--- src/rtl/regfile_dump_seq.sv ---
// Read-port sequencer: sweeps a wrapping range of register-file lines and streams them out on valid/ready.
// Optional DUMP_CHECKSUM_EN adds a running XOR of accepted words on port csum.
module regfile_dump_seq #(
    parameter int unsigned NUM_REGS = 16,
    parameter int unsigned ADDR_W   = 4,
    parameter int unsigned DATA_W   = 32
) (
    input  logic              clk,
    input  logic              reset,
    input  logic              start,
    input  logic [ADDR_W-1:0] base_line,
    input  logic [ADDR_W:0]   num_lines,
    output logic              read_en,
    output logic [ADDR_W-1:0] read_line,
    input  logic [DATA_W-1:0] rf_data,
    output logic              out_valid,
    input  logic              out_ready,
    output logic [DATA_W-1:0] out_data,
    output logic [ADDR_W-1:0] out_line,
    output logic              out_last,
    output logic              busy,
    output logic              done
`ifdef DUMP_CHECKSUM_EN
    ,
    output logic [DATA_W-1:0] csum
`endif
);

    typedef enum logic [1:0] {
        S_IDLE  = 2'd0,
        S_READ  = 2'd1,
        S_DRAIN = 2'd2,
        S_DONE  = 2'd3
    } state_t;

    localparam logic [ADDR_W:0] REM_ONE  = (ADDR_W+1)'(1);
    localparam logic [ADDR_W:0] REM_FULL = (ADDR_W+1)'(NUM_REGS);

    state_t              state_q, state_d;
    logic [ADDR_W-1:0]   ptr_q, ptr_d;
    logic [ADDR_W:0]     rem_q, rem_d;
    logic                valid_q, valid_d;
    logic [DATA_W-1:0]   data_q, data_d;
    logic [ADDR_W-1:0]   line_q, line_d;
    logic                last_q, last_d;
    logic                accept;
    logic                load;

    always_ff @(posedge clk) begin
        if (reset) begin
            state_q <= S_IDLE;
            ptr_q   <= '0;
            rem_q   <= '0;
            valid_q <= 1'b0;
            data_q  <= '0;
            line_q  <= '0;
            last_q  <= 1'b0;
        end else begin
            state_q <= state_d;
            ptr_q   <= ptr_d;
            rem_q   <= rem_d;
            valid_q <= valid_d;
            data_q  <= data_d;
            line_q  <= line_d;
            last_q  <= last_d;
        end
    end

    always_comb begin
        state_d = state_q;
        ptr_d   = ptr_q;
        rem_d   = rem_q;
        valid_d = valid_q;
        data_d  = data_q;
        line_d  = line_q;
        last_d  = last_q;
        read_en = 1'b0;
        accept  = valid_q && out_ready;
        // The output register may reload whenever it is empty or being drained this cycle.
        load    = (state_q == S_READ) && (!valid_q || out_ready);

        case (state_q)
            S_IDLE: begin
                if (start) begin
                    ptr_d   = base_line;
                    rem_d   = (num_lines == '0) ? REM_FULL : num_lines;
                    state_d = S_READ;
                end
            end
            S_READ: begin
                read_en = load;
                if (load) begin
                    data_d  = rf_data;
                    line_d  = ptr_q;
                    valid_d = 1'b1;
                    last_d  = (rem_q == REM_ONE);
                    ptr_d   = ptr_q + 1'b1;
                    rem_d   = rem_q - 1'b1;
                    if (rem_q == REM_ONE) begin
                        state_d = S_DRAIN;
                    end
                end
            end
            S_DRAIN: begin
                if (accept) begin
                    valid_d = 1'b0;
                    last_d  = 1'b0;
                    state_d = S_DONE;
                end
            end
            S_DONE: begin
                state_d = S_IDLE;
            end
            default: begin
                state_d = S_IDLE;
            end
        endcase
    end

    assign read_line = ptr_q;
    assign out_valid = valid_q;
    assign out_data  = data_q;
    assign out_line  = line_q;
    assign out_last  = last_q;
    assign busy      = (state_q == S_READ) || (state_q == S_DRAIN);
    assign done      = (state_q == S_DONE);

`ifdef DUMP_CHECKSUM_EN
    logic [DATA_W-1:0] csum_q, csum_d;

    always_ff @(posedge clk) begin
        if (reset) begin
            csum_q <= '0;
        end else begin
            csum_q <= csum_d;
        end
    end

    always_comb begin
        csum_d = csum_q;
        if ((state_q == S_IDLE) && start) begin
            csum_d = '0;
        end else if (accept) begin
            csum_d = csum_q ^ data_q;
        end
    end

    assign csum = csum_q;
`endif

endmodule

--- config.mk ---
export PLATFORM = asap7
export DESIGN_NAME = regfile_dump_seq
export DESIGN_NICKNAME = d
export VERILOG_FILES = /design/src/rtl/regfile_dump_seq.sv
export SDC_FILE = /design/constraint.sdc
export NUM_CORES = 1
export LEC_CHECK = 0
export BUFFER_PORTS_ARGS = -buffer_cell BUFx3_ASAP7_75t_R
export CAP_MARGIN = 40
export CORE_MARGIN = 2
export CORE_UTILIZATION = 51
export CORNER = TC
export CTS_CLUSTER_SIZE = 25
export DETAILED_ROUTE_END_ITERATION = 7
export PLACE_DENSITY = 0.81
export RECOVER_POWER = 100
export SYNTH_ARGS = -nofsm -noshare
export SYNTH_HDL_FRONTEND = slang
export SYNTH_SLANG_ARGS = --single-unit
--- constraint.sdc ---
# times in ps, capacitances in fF
create_clock -name clk -period 240 [get_ports clk]
set_input_delay 48 -clock clk [delete_from_list [all_inputs] [get_ports clk]]
set_output_delay 48 -clock clk [all_outputs]
set_load 0.5 [all_outputs]
==> out/metrics.csv, run 1 <==
stage,metric,value,unit
placed_design,Placed Instances,403,
cts,CTS max path bufs,2,
worst_hold_path,WHS Path Cells,3,
sta,final setup margin,-15.7,ps
logic_synthesis,syn_area_per_cell,0.127,sq um
detailed_routing,Initial DRT Pass Iterations,4,
logic_synthesis,Synth Cell Area,33.3,sq um
worst_setup_path,Crit. End Element,output port,
cts,CTS tree,built,
placed_design,number of port buffers,89,
global_route,M4 Usage GRT,2.87,%
cts,clock latency on the worst-skew pair,59,ps
logic_synthesis,post-synthesis compound-gate area fraction,35.8,%
worst_setup_path,"Req. time, crit path",192,ps
placed_design,HPWL Detailed,628,microns
sta,"Slew Viols, Final",0,
global_route,first-pass GRT wire length,1310,microns
die,Core ar.,62.6,sq um
cells_and_area,fraction of layout cells with a size suffix above 1,48.6,%
sta,unrepaired setup endpoints after global routing,true,
die,I/O pins,90,
cts,clock slew at the register clock pins of the worst setup and hold paths,47,ps
sta,Final period util,107,%
worst_hold_path,HP Start,base_line[0],
global_route,GR Overflow Total,0,
worst_setup_path,top fanout value on the critical path,5,
worst_setup_path,reg-to-reg endpoint,read_line[2],
worst_setup_path,max incr delay on CP,66,ps
worst_setup_path,CP arrival,208,ps
cts,CTS Buf Count,5,
detailed_routing,Vias,2835,
logic_synthesis,Synth async-reset ratio,0,%
die,row cnt,29,
die,die area,146,sq um
worst_hold_path,Hold EP,read_line[0],
sta,Clock Skew,6.10,ps
sta,hold slack,10.2,ps
cts,Post-CTS Hold Buffers,0,
worst_setup_path,critical path cell sequence,"BUFx6f, OR3x1, INVx1, BUFx3",
sta,Max-slew headroom,76.5,%
worst_setup_path,startpoint types,flop,
power_and_ir_drop,Final Total Pwr,0.000642,W
detailed_routing,WL final,833,microns
sta,fmax,3910,MHz
logic_synthesis,largest family of logic cells by synthesized area,compound AO/OA/AOI/OAI gates,
cells_and_area,Nets,410,
worst_setup_path,CP Class,flop to output port,
logic_synthesis,Yosys warnings,1,
power_and_ir_drop,register share of total power,45.8,%
global_route,number of global-route vias before repair,2655,
power_and_ir_drop,sw frac,29.2,%
power_and_ir_drop,portion of total power attributed to combinational logic,33.9,%
power_and_ir_drop,IR Drop Worst-Case VDD,3.30,mV
detailed_routing,WL per Instance,1.96,microns
worst_hold_path,hold crit path type,primary input to flop,
logic_synthesis,dominant synthesized flop cell,DFFHQNx1,
worst_setup_path,worst r2r src,out_valid,
logic_synthesis,post-synthesis cell type count,28,
detailed_routing,Via density,6.69,
global_route,GR Util M2,14.3,%
sta,"Hold Vio Cnt, Final",0,
run,MaxCap Viol Count,0,
cts,clock sink count,49,
cts,H-Tree Depth,2,
worst_setup_path,worst reg-to-reg path cell count,5,
worst_setup_path,flop2flop setup slack,1,ps
logic_synthesis,xor/xnor cell area share of the yosys netlist,0,%
sta,Worst-Margin Slew,75.4,ps
detailed_routing,residual DRC count,0,
detailed_routing,DRT iter0 DRCs,124,
run_status,failing checks,negative setup slack,
cts,clock root cell,BUFx2,
cells_and_area,final cell count without fillers,424,
power_and_ir_drop,clock power share,20.3,%
worst_setup_path,CP max-delay cell,DFFHQNx1,
power_and_ir_drop,Net Sw Power,0.000187,W
global_route,largest net degree at the start of global routing,31,
die,initial core utilization,53.2,%
global_route,GR Layer Usage M3,12.6,%
power_and_ir_drop,Leakage,41.0,nW
logic_synthesis,Synth Instances,262,
die,die width,12.1,microns
power_and_ir_drop,Power Internal,0.000454,W
power_and_ir_drop,cell area power density,14400,nW/um^2
logic_synthesis,Post-Syn Nets,307,
cells_and_area,area grow syn2layout,33.6,%
logic_synthesis,Adder-Cell Fraction of Synth Area,0,%
cells_and_area,ANT cells,0,
die,die height,12.1,microns
sta,final setup fails,3,
sta,final worst path period need,256,ps
run_status,status,finished with violations,
global_route,global route hottest layer,M2,
cells_and_area,Final Core Density,71.1,%
logic_synthesis,register area share after synthesis,42.9,%
detailed_routing,Routed Antenna Nets,0,
global_route,total global-route track usage,6.69,%
placed_design,gpl congestion,0.552,
logic_synthesis,"area fraction in and, or, nand and nor cells after synthesis",8.94,%
logic_synthesis,Seq cells post-synth,49,
[layout by cell type (no fill, tap or decap), types with 3 or more instances in the layout]
cell	count
OA21x2	6
INVx1	47
AO21x1	42
DFFHQNx1	49
NAND2x1	4
BUFx3	91
AO32x1	5
BUFx6f	8
BUFx2	24
AND3x1	6
OAI21x1	9
OA211x2	39
NOR2x1	10
AOI21x1	3
[per-layer routing]
metal | part of all wire [%] | routed length [microns]
M7 | 0 | 0
M6 | 0 | 0
M5 | 7.0 | 58
M4 | 11 | 89
M3 | 45 | 377
M2 | 37 | 307
[logic make-up after synthesis]
family          Yosys count
buf+inv                  71
compound gates          110
flops                    49
simple gates             32
[critical path: cells and delay by family (launching register included)]
kind	cells	cell delay [ps]
flip-flops	1	66
buffers and inverters	3	53
AND/OR/NAND/NOR	1	31
[cell type report]
cell class	instances	area, sq um
fillers	342	18.1
multi-input cells	142	15.0
flip-flops and latches	49	14.3
repair buffers	118	10.5
inverters	49	2.20
well taps	58	1.69
clock buffers	7	0.685
clock inverters	1	0.102
[through the flow]
stage	setup WS, ps	setup TNS [ps]	area (sq um)
final	-15.7	-37.1	44.5
after global routing	-25.7	-90.4	44.5
after detailed placement	13.1	0	42.6
after global placement	12.7	0	42.6
after CTS	-21.6	-37.0	44.0
after floorplan	13.9	0	33.3
[sequential cells by signal, summed over array words and instances (netlist names)]
| register | flops |
|---|---|
| out_data | 32 |
| out_last | 1 |
| out_line | 4 |
| out_valid | 1 |
| read_line | 4 |
| rem_q | 5 |
| state_q | 2 |
[power groups by stage]
stage | combinational, W | clock [W] | sequential [W]
finish | 0.000217 | 0.000130 | 0.000294
global route | 0.000229 | 0.000138 | 0.000296
CTS | 0.000215 | 0.000131 | 0.000295
detailed placement | 0.000209 | 0 | 0.000306
global placement | 0.000208 | 0 | 0.000306
floorplan | 0.000141 | 0 | 0.000304
[how the worst max path moves through the flow]
stage | startpoint | endpoint | slack, ps | depth (start not counted)
final | state_q[0] | read_en | -16 | 4
after global routing | state_q[0] | read_en | -26 | 4
after CTS | out_valid | read_en | -22 | 4
after detailed placement | out_ready | rem_q[4] | 13 | 6
after global placement | out_ready | rem_q[4] | 13 | 6
after floorplan | out_valid | read_line[3] | 14 | 6
[Yosys cell counts (2+ instances only)]
cell type,instances,area share [%]
BUFx2,13,2.8
OAI21x1,9,3.2
AND2x2,2,0.53
AO21x1,42,11
AND4x1,2,0.61
AND3x1,6,1.6
INVx1,47,6.2
OA211x2,39,14
AOI21x1,3,1.1
BUFx6f,3,1.3
AOI221x1,2,1.2
DFFHQNx1,49,43
AO32x1,5,1.8
NAND2x1,6,1.6
OR3x1,2,0.53
BUFx3,6,1.6
NOR2x1,10,2.6
OA21x2,6,1.8
[repair_timing]
item                       4_1_cts  5_1_grt
gates resized for setup          4        0
pin swaps                        4        8
gates cloned                     0        1
hold endpoints to repair         0        0
setup endpoints to repair        2       24
setup buffers                    5        7
(Power assumes the default switching activity.)
==> run 2: changes to the inputs <==
- PLACE_DENSITY: 0.81 -> 0.87
==> run 2 against run 1 <==
Against the previous run: the run still ends with negative setup slack unresolved; cell area shrank 0.16%; maximum frequency shrank 1.1%; sequential share of layout area grew 0.053 points; first-iteration DRC count shrank 17%; wire length shrank 0.72%; combinational power is essentially flat; critical path depth is the same; sequential power is essentially flat; worst hold slack lost 1.8 ps; critical endpoint unchanged; largest cell class unchanged; largest power group unchanged.
==> out/metrics.csv, run 2 (synthesized netlist as in run 1, its figures left out) <==
stage,metric,value,unit,change
cells_and_area,Nets,406,,was 410
sta,fmax,3870,MHz,was 3910 MHz
cells_and_area,ANT cells,0,,unchanged
cts,clock slew at the register clock pins of the worst setup and hold paths,44,ps,was 47 ps
sta,final setup margin,-18.5,ps,was -15.7 ps
cells_and_area,fraction of layout cells with a size suffix above 1,48.3,%,was 48.6%
detailed_routing,Initial DRT Pass Iterations,4,,unchanged
cts,Post-CTS Hold Buffers,0,,unchanged
detailed_routing,WL per Instance,1.97,microns,was 1.96 microns
run,MaxCap Viol Count,0,,unchanged
die,row cnt,29,,unchanged
die,I/O pins,90,,unchanged
run_status,failing checks,negative setup slack,,unchanged
cts,clock latency on the worst-skew pair,56,ps,was 59 ps
cells_and_area,Layout fillers,340,,was 342
placed_design,number of port buffers,89,,unchanged
worst_setup_path,startpoint types,flop,,unchanged
global_route,total global-route track usage,6.63,%,was 6.69%
cells_and_area,"most common cell after layout, fill and taps aside",BUFx3,,unchanged
global_route,GR Overflow Total,0,,unchanged
power_and_ir_drop,Leakage,41.5,nW,was 41.0 nW
die,initial core utilization,53.2,%,unchanged
die,die width,12.1,microns,unchanged
global_route,number of global-route vias before repair,2567,,"was 2,655"
run_status,status,finished with violations,,unchanged
sta,Worst-Margin Slew,62.9,ps,was 75.4 ps
placed_design,HPWL Detailed,625,microns,was 628 microns
cells_and_area,area grow syn2layout,33.4,%,was 33.6%
cts,CTS tree,built,,unchanged
placed_design,gpl congestion,0.543,,was 0.552
detailed_routing,DRT iter0 DRCs,103,,was 124
sta,unrepaired setup endpoints after global routing,true,,unchanged
detailed_routing,residual DRC count,0,,unchanged
power_and_ir_drop,cell area power density,14100,nW/um^2,"was 14,400 nW/um^2"
detailed_routing,Vias,2858,,"was 2,835"
worst_setup_path,flop2flop setup slack,3,ps,was 1 ps
worst_setup_path,"Req. time, crit path",192,ps,about the same
die,die area,146,sq um,unchanged
cts,CTS Buf Count,5,,unchanged
worst_setup_path,CP arrival,211,ps,was 208 ps
sta,Setup TNS Final,-46.2,ps,was -37.1 ps
sta,"Slew Viols, Final",0,,unchanged
sta,Clock Skew,5.22,ps,was 6.10 ps
die,die height,12.1,microns,unchanged
detailed_routing,Via density,6.80,,was 6.69
worst_hold_path,hold crit path type,primary input to flop,,unchanged
global_route,first-pass GRT wire length,1300,microns,was 1310 microns
sta,"Hold Vio Cnt, Final",0,,unchanged
global_route,largest net degree at the start of global routing,38,,was 31
power_and_ir_drop,IR Drop Worst-Case VDD,4.66,mV,was 3.30 mV
cells_and_area,Largest register FFs,32,,unchanged
detailed_routing,WL final,827,microns,was 833 microns
power_and_ir_drop,Final Total Pwr,0.000627,W,was 0.000642 W
sta,Final period util,108,%,was 107%
cts,CTS max path bufs,2,,unchanged
die,Core ar.,62.6,sq um,unchanged
sta,final worst path period need,259,ps,was 256 ps
cts,clock sink count,49,,unchanged
placed_design,dpl ws,8.06,ps,was 13.1 ps
sta,Max-slew headroom,80.3,%,was 76.5%
worst_setup_path,CP Class,flop to output port,,unchanged
cts,H-Tree Depth,2,,unchanged
worst_setup_path,top fanout value on the critical path,3,,was 5
sta,final setup fails,3,,unchanged
cts,clock root cell,BUFx2,,unchanged
detailed_routing,Routed Antenna Nets,0,,unchanged
cells_and_area,most frequent cells in the layout,"107 x BUFx3, 49 x DFFHQNx1, 46 x INVx1",,"was 91 x BUFx3, 49 x DFFHQNx1, 47 x INVx1"
worst_setup_path,Crit. End Element,output port,,unchanged
==> run 2: cell types whose count changed in the layout (fill, tap and decap cells not counted), sizes merged <==
cell	previous run	this run
BUF	125	121
==> run 2: cell type report <==
class	instances	area, sq um	area share [%]
multi-input combinational	142	15.0	33.8
sequential	49	14.3	32.2
timing repair buffer	114	10.6	23.8
inverter	49	2.25	5.06
tap	58	1.69	3.81
clock buffer	7	0.554	1.25
clock inverter	1	0.0729	0.164
==> run 2: final timing paths <==
path,from,endpoint,cells after the start
worst max-delay path,state_q[0],read_en,4
worst min-delay path,reset,read_line[2],2
worst max register to register,out_valid,read_line[1],6
worst min register to register,read_line[2],read_line[2],1
==> run 2: metrics by stage <==
stage | instance area, sq um | std cells | hold WS (ps) | util [%]
after floorplan | 33.3 | 262 | 56.4 | -
after global placement | 42.3 | 400 | 58.2 | 67.6
after detailed placement | 42.3 | 400 | 59.1 | 67.6
after CTS | 44.0 | 417 | 7.46 | 70.3
after global routing | 44.4 | 420 | 6.23 | 71.0
final | 44.4 | 420 | 8.48 | 71.0
==> run 2: what timing repair did <==
item | 4_1_cts | 5_1_grt
pin swaps | 2 | 5
gates resized for setup | 10 | 3
setup endpoints to repair | 3 | 12
setup buffers | 9 | 4
==> run 2: metal layers <==
layer	track usage (%)	up-vias	wire [microns]
M2	14.5	1510	305
M5	3.11	0	65
M4	2.95	53	95
M1	-	1101	-
M7	0	-	0
M3	12.0	194	359
M6	0	0	0
==> run 2: critical path, stage by stage, from the launching register on <==
cell	delay [ps]
DFFHQNx1	69
BUFx6f	27
OR3x1	31
INVx1	11
BUFx3	16
==> run 2: power by group <==
| group | internal (W) | switching [W] | total [W] |
|---|---|---|---|
| clock | 0.0000348 | 0.0000771 | 0.000112 |
| sequential | 0.000281 | 0.0000146 | 0.000296 |
| combinational | 0.000127 | 0.0000917 | 0.000219 |
==> run 3: changes to the inputs <==
- ABC_AREA: not set -> 1
- CAP_MARGIN: 40 -> 15
- CORE_UTILIZATION: 51 -> 52
- PLACE_DENSITY: 0.87 -> 0.88
- TNS_END_PERCENT: not set -> 1
==> run 3 against run 2 <==
Against the previous run: the flow still finishes with violations (negative setup slack); clock skew increased by 1.6 ps; utilization is 3.6 points higher; flip-flop and latch count did not move; worst setup slack worse by 26 ps; critical endpoint unchanged; largest power group is now combinational logic.
==> out/metrics.csv, run 3 <==
stage,metric,value,unit,change
run_status,status,finished with violations,,unchanged
run_status,failing checks,negative setup slack,,unchanged
worst_setup_path,startpoint types,flop,,unchanged
sta,unrepaired setup endpoints after global routing,true,,unchanged
sta,final worst path period need,284,ps,was 259 ps
logic_synthesis,Yosys top cell area share,40.1,%,was 42.9%
cts,clock latency on the worst-skew pair,60,ps,was 56 ps
logic_synthesis,Synth Cell Area,35.6,sq um,was 33.3 sq um
cells_and_area,ANT cells,0,,unchanged
detailed_routing,WL final,867,microns,was 827 microns
sta,final setup margin,-44.5,ps,was -18.5 ps
logic_synthesis,Synth async-reset ratio,0,%,unchanged
placed_design,gpl congestion,0.534,,was 0.543
worst_setup_path,top fanout value on the critical path,3,,unchanged
power_and_ir_drop,Leakage,46.8,nW,was 41.5 nW
worst_hold_path,hold crit path type,primary input to flop,,unchanged
sta,Final period util,119,%,was 108%
die,initial core utilization,53.6,%,was 53.2%
worst_setup_path,Crit. End Element,output port,,unchanged
power_and_ir_drop,portion of total power attributed to combinational logic,54.3,%,was 34.9%
global_route,GR Overflow Total,0,,unchanged
power_and_ir_drop,Power Internal,0.000858,W,was 0.000443 W
cts,clock root cell,BUFx2,,unchanged
logic_synthesis,register area share after synthesis,40.1,%,was 42.9%
placed_design,number of port buffers,89,,unchanged
sta,fmax,3520,MHz,was 3870 MHz
sta,final setup fails,30,,was 3
cells_and_area,most frequent cells in the layout,"74 x BUFx2, 72 x OA21x2, 67 x BUFx3",,"was 107 x BUFx3, 49 x DFFHQNx1, 46 x INVx1"
worst_setup_path,cell repeated most along the worst path,BUFx3,,
sta,Setup TNS Final,-306,ps,was -46.2 ps
cells_and_area,footprint of the multi-input gates,17.5,sq um,was 15.0 sq um
logic_synthesis,Post-Syn Nets,333,,was 307
global_route,first-pass GRT wire length,1360,microns,was 1300 microns
power_and_ir_drop,Final Total Pwr,0.00133,W,was 0.000627 W
detailed_routing,WL per Instance,1.79,microns,was 1.97 microns
cells_and_area,register area,14.3,sq um,unchanged
cells_and_area,area grow syn2layout,39.1,%,was 33.4%
detailed_routing,DRT iter0 DRCs,121,,was 103
power_and_ir_drop,cell area power density,26900,nW/um^2,"was 14,100 nW/um^2"
run,MaxCap Viol Count,0,,unchanged
logic_synthesis,Synth Instances,288,,was 262
die,die width,12.3,microns,was 12.1 microns
logic_synthesis,dominant synthesized flop cell,DFFHQNx1,,unchanged
logic_synthesis,most frequent cell after synthesis,OA21x2,,was DFFHQNx1
logic_synthesis,top post-synthesis cells by count,"72 x OA21x2, 51 x INVx1, 49 x DFFHQNx1",,"was 49 x DFFHQNx1, 47 x INVx1, 42 x AO21x1"
worst_setup_path,CP Class,flop to output port,,unchanged
cells_and_area,Largest register FFs,32,,unchanged
global_route,total global-route track usage,7.01,%,was 6.63%
worst_setup_path,CP arrival,236,ps,was 211 ps
sta,Worst-Margin Slew,66.5,ps,was 62.9 ps
logic_synthesis,Yosys warnings,1,,unchanged
sta,"Hold Vio Cnt, Final",0,,unchanged
cts,clock sink count,49,,unchanged
cells_and_area,Layout fillers,340,,unchanged
detailed_routing,Via density,5.95,,was 6.80
detailed_routing,Vias,2886,,"was 2,858"
cells_and_area,Final Core Density,74.6,%,was 71.0%
placed_design,Placed Area,45.1,sq um,was 42.3 sq um
cells_and_area,fraction of layout cells with a size suffix above 1,57.6,%,was 48.3%
cells_and_area,Nets,469,,was 406
cts,H-Tree Depth,2,,unchanged
placed_design,HPWL Detailed,656,microns,was 625 microns
power_and_ir_drop,Net Sw Power,0.000475,W,was 0.000183 W
cts,clock slew at the register clock pins of the worst setup and hold paths,48,ps,was 44 ps
die,Core ar.,66.5,sq um,was 62.6 sq um
worst_setup_path,"Req. time, crit path",192,ps,about the same
global_route,number of global-route vias before repair,2796,,"was 2,567"
detailed_routing,Routed Antenna Nets,0,,unchanged
logic_synthesis,Seq cells post-synth,49,,unchanged
worst_setup_path,max incr delay on CP,81,ps,was 69 ps
die,die area,151,sq um,was 146 sq um
cells_and_area,final instance area,49.6,sq um,was 44.4 sq um
power_and_ir_drop,sw frac,35.6,%,was 29.3%
logic_synthesis,syn_area_per_cell,0.124,sq um,was 0.127 sq um
worst_setup_path,critical path cell sequence,"BUFx6f, NAND2x2, NOR2x1, BUFx3, BUFx3",,"was BUFx6f, OR3x1, INVx1, BUFx3"
die,die height,12.3,microns,was 12.1 microns
placed_design,dpl ws,3.56,ps,was 8.06 ps
detailed_routing,Initial DRT Pass Iterations,2,,was 4
sta,"Slew Viols, Final",0,,unchanged
logic_synthesis,post-synthesis cell type count,25,,was 28
logic_synthesis,"area leader, netlist",DFFHQNx1,,unchanged
power_and_ir_drop,IR Drop Worst-Case VDD,5.89,mV,was 4.66 mV
sta,Max-slew headroom,79.2,%,was 80.3%
global_route,largest net degree at the start of global routing,42,,was 38
sta,Clock Skew,6.87,ps,was 5.22 ps
cts,CTS tree,built,,unchanged
cts,CTS max path bufs,2,,unchanged
power_and_ir_drop,register share of total power,33.8,%,was 47.2%
die,I/O pins,90,,unchanged
power_and_ir_drop,clock power share,11.9,%,was 17.8%
die,row cnt,30,,was 29
cells_and_area,"most common cell after layout, fill and taps aside",BUFx2,,was BUFx3
detailed_routing,residual DRC count,0,,unchanged
worst_setup_path,CP max-delay cell,DFFHQNx1,,unchanged
cts,CTS Buf Count,5,,unchanged
logic_synthesis,synth top area cells,"DFFHQNx1 40%, OA21x2 21%, INVx1 6.3%",,"was DFFHQNx1 43%, OA211x2 14%, AO21x1 11%"
## run 3: metal layers
layer  track usage (%)  vias up  wire length (microns)
M5                2.74        0                     51
M4                2.83       57                     74
M1                   -     1182                      -
M6                   0        0                      0
M3                14.2      165                    426
M2                14.3     1482                    314
M7                   0        -                      0
## run 3: kinds of logic after synthesis
kind of cell | synth area share [%]
AO/OA/AOI/OAI | 31.8
XOR/XNOR | 0.900
buffers and inverters | 11.0
flip-flops | 40.1
AND/OR/NAND/NOR | 16.2
## run 3: repair_timing
| item | 4_1_cts | 5_1_grt |
|---|---|---|
| pin swaps | 1 | 19 |
| setup buffers | 10 | 1 |
| gates resized for setup | 7 | 5 |
| setup endpoints to repair | 18 | 47 |
| hold endpoints to repair | 29 | 7 |
| hold buffers | 25 | 7 |
## run 3: worst paths after layout
check             slack [ps]     endpoint  cells after the start   startpoint
hold / removal             4  out_data[5]                      2   rf_data[5]
setup / recovery         -44      read_en                      5   state_q[1]
setup reg to reg         -20     rem_q[2]                      8   state_q[0]
hold reg to reg           65  out_line[1]                      2  out_line[1]
## run 3: through the flow
stage | std cells | hold slack (ps)
2_1_floorplan | 288 | 58.8
3_3_place_gp | 434 | 67.9
3_5_place_dp | 434 | 68.1
4_1_cts | 477 | 0.133
5_1_grt | 485 | 0.252
6_report | 485 | 4.12
## run 3: layout make-up
class | count | share of cell area, %
Clock buffer | 7 | 1.85
Timing Repair Buffer | 145 | 24.9
Clock inverter | 1 | 0.647
Multi-Input combinational cell | 169 | 35.3
Sequential cell | 49 | 28.8
Inverter | 54 | 5.03
Tap cell | 60 | 3.53
## run 3: worst max-delay path: cells and delay by family (launching register included)
kind	cells	cell delay, ps
flops	1	81
simple gates	2	26
buf+inv	3	70
## run 3: power by group through the flow
| stage | sequential [W] | clock (W) | combinational [W] |
|---|---|---|---|
| 2_1_floorplan | 0.000454 | 0 | 0.000499 |
| 3_3_place_gp | 0.000462 | 0 | 0.000681 |
| 3_5_place_dp | 0.000464 | 0 | 0.000689 |
| 4_1_cts | 0.000451 | 0.000160 | 0.000742 |
| 5_1_grt | 0.000456 | 0.000167 | 0.000763 |
| 6_report | 0.000451 | 0.000159 | 0.000723 |
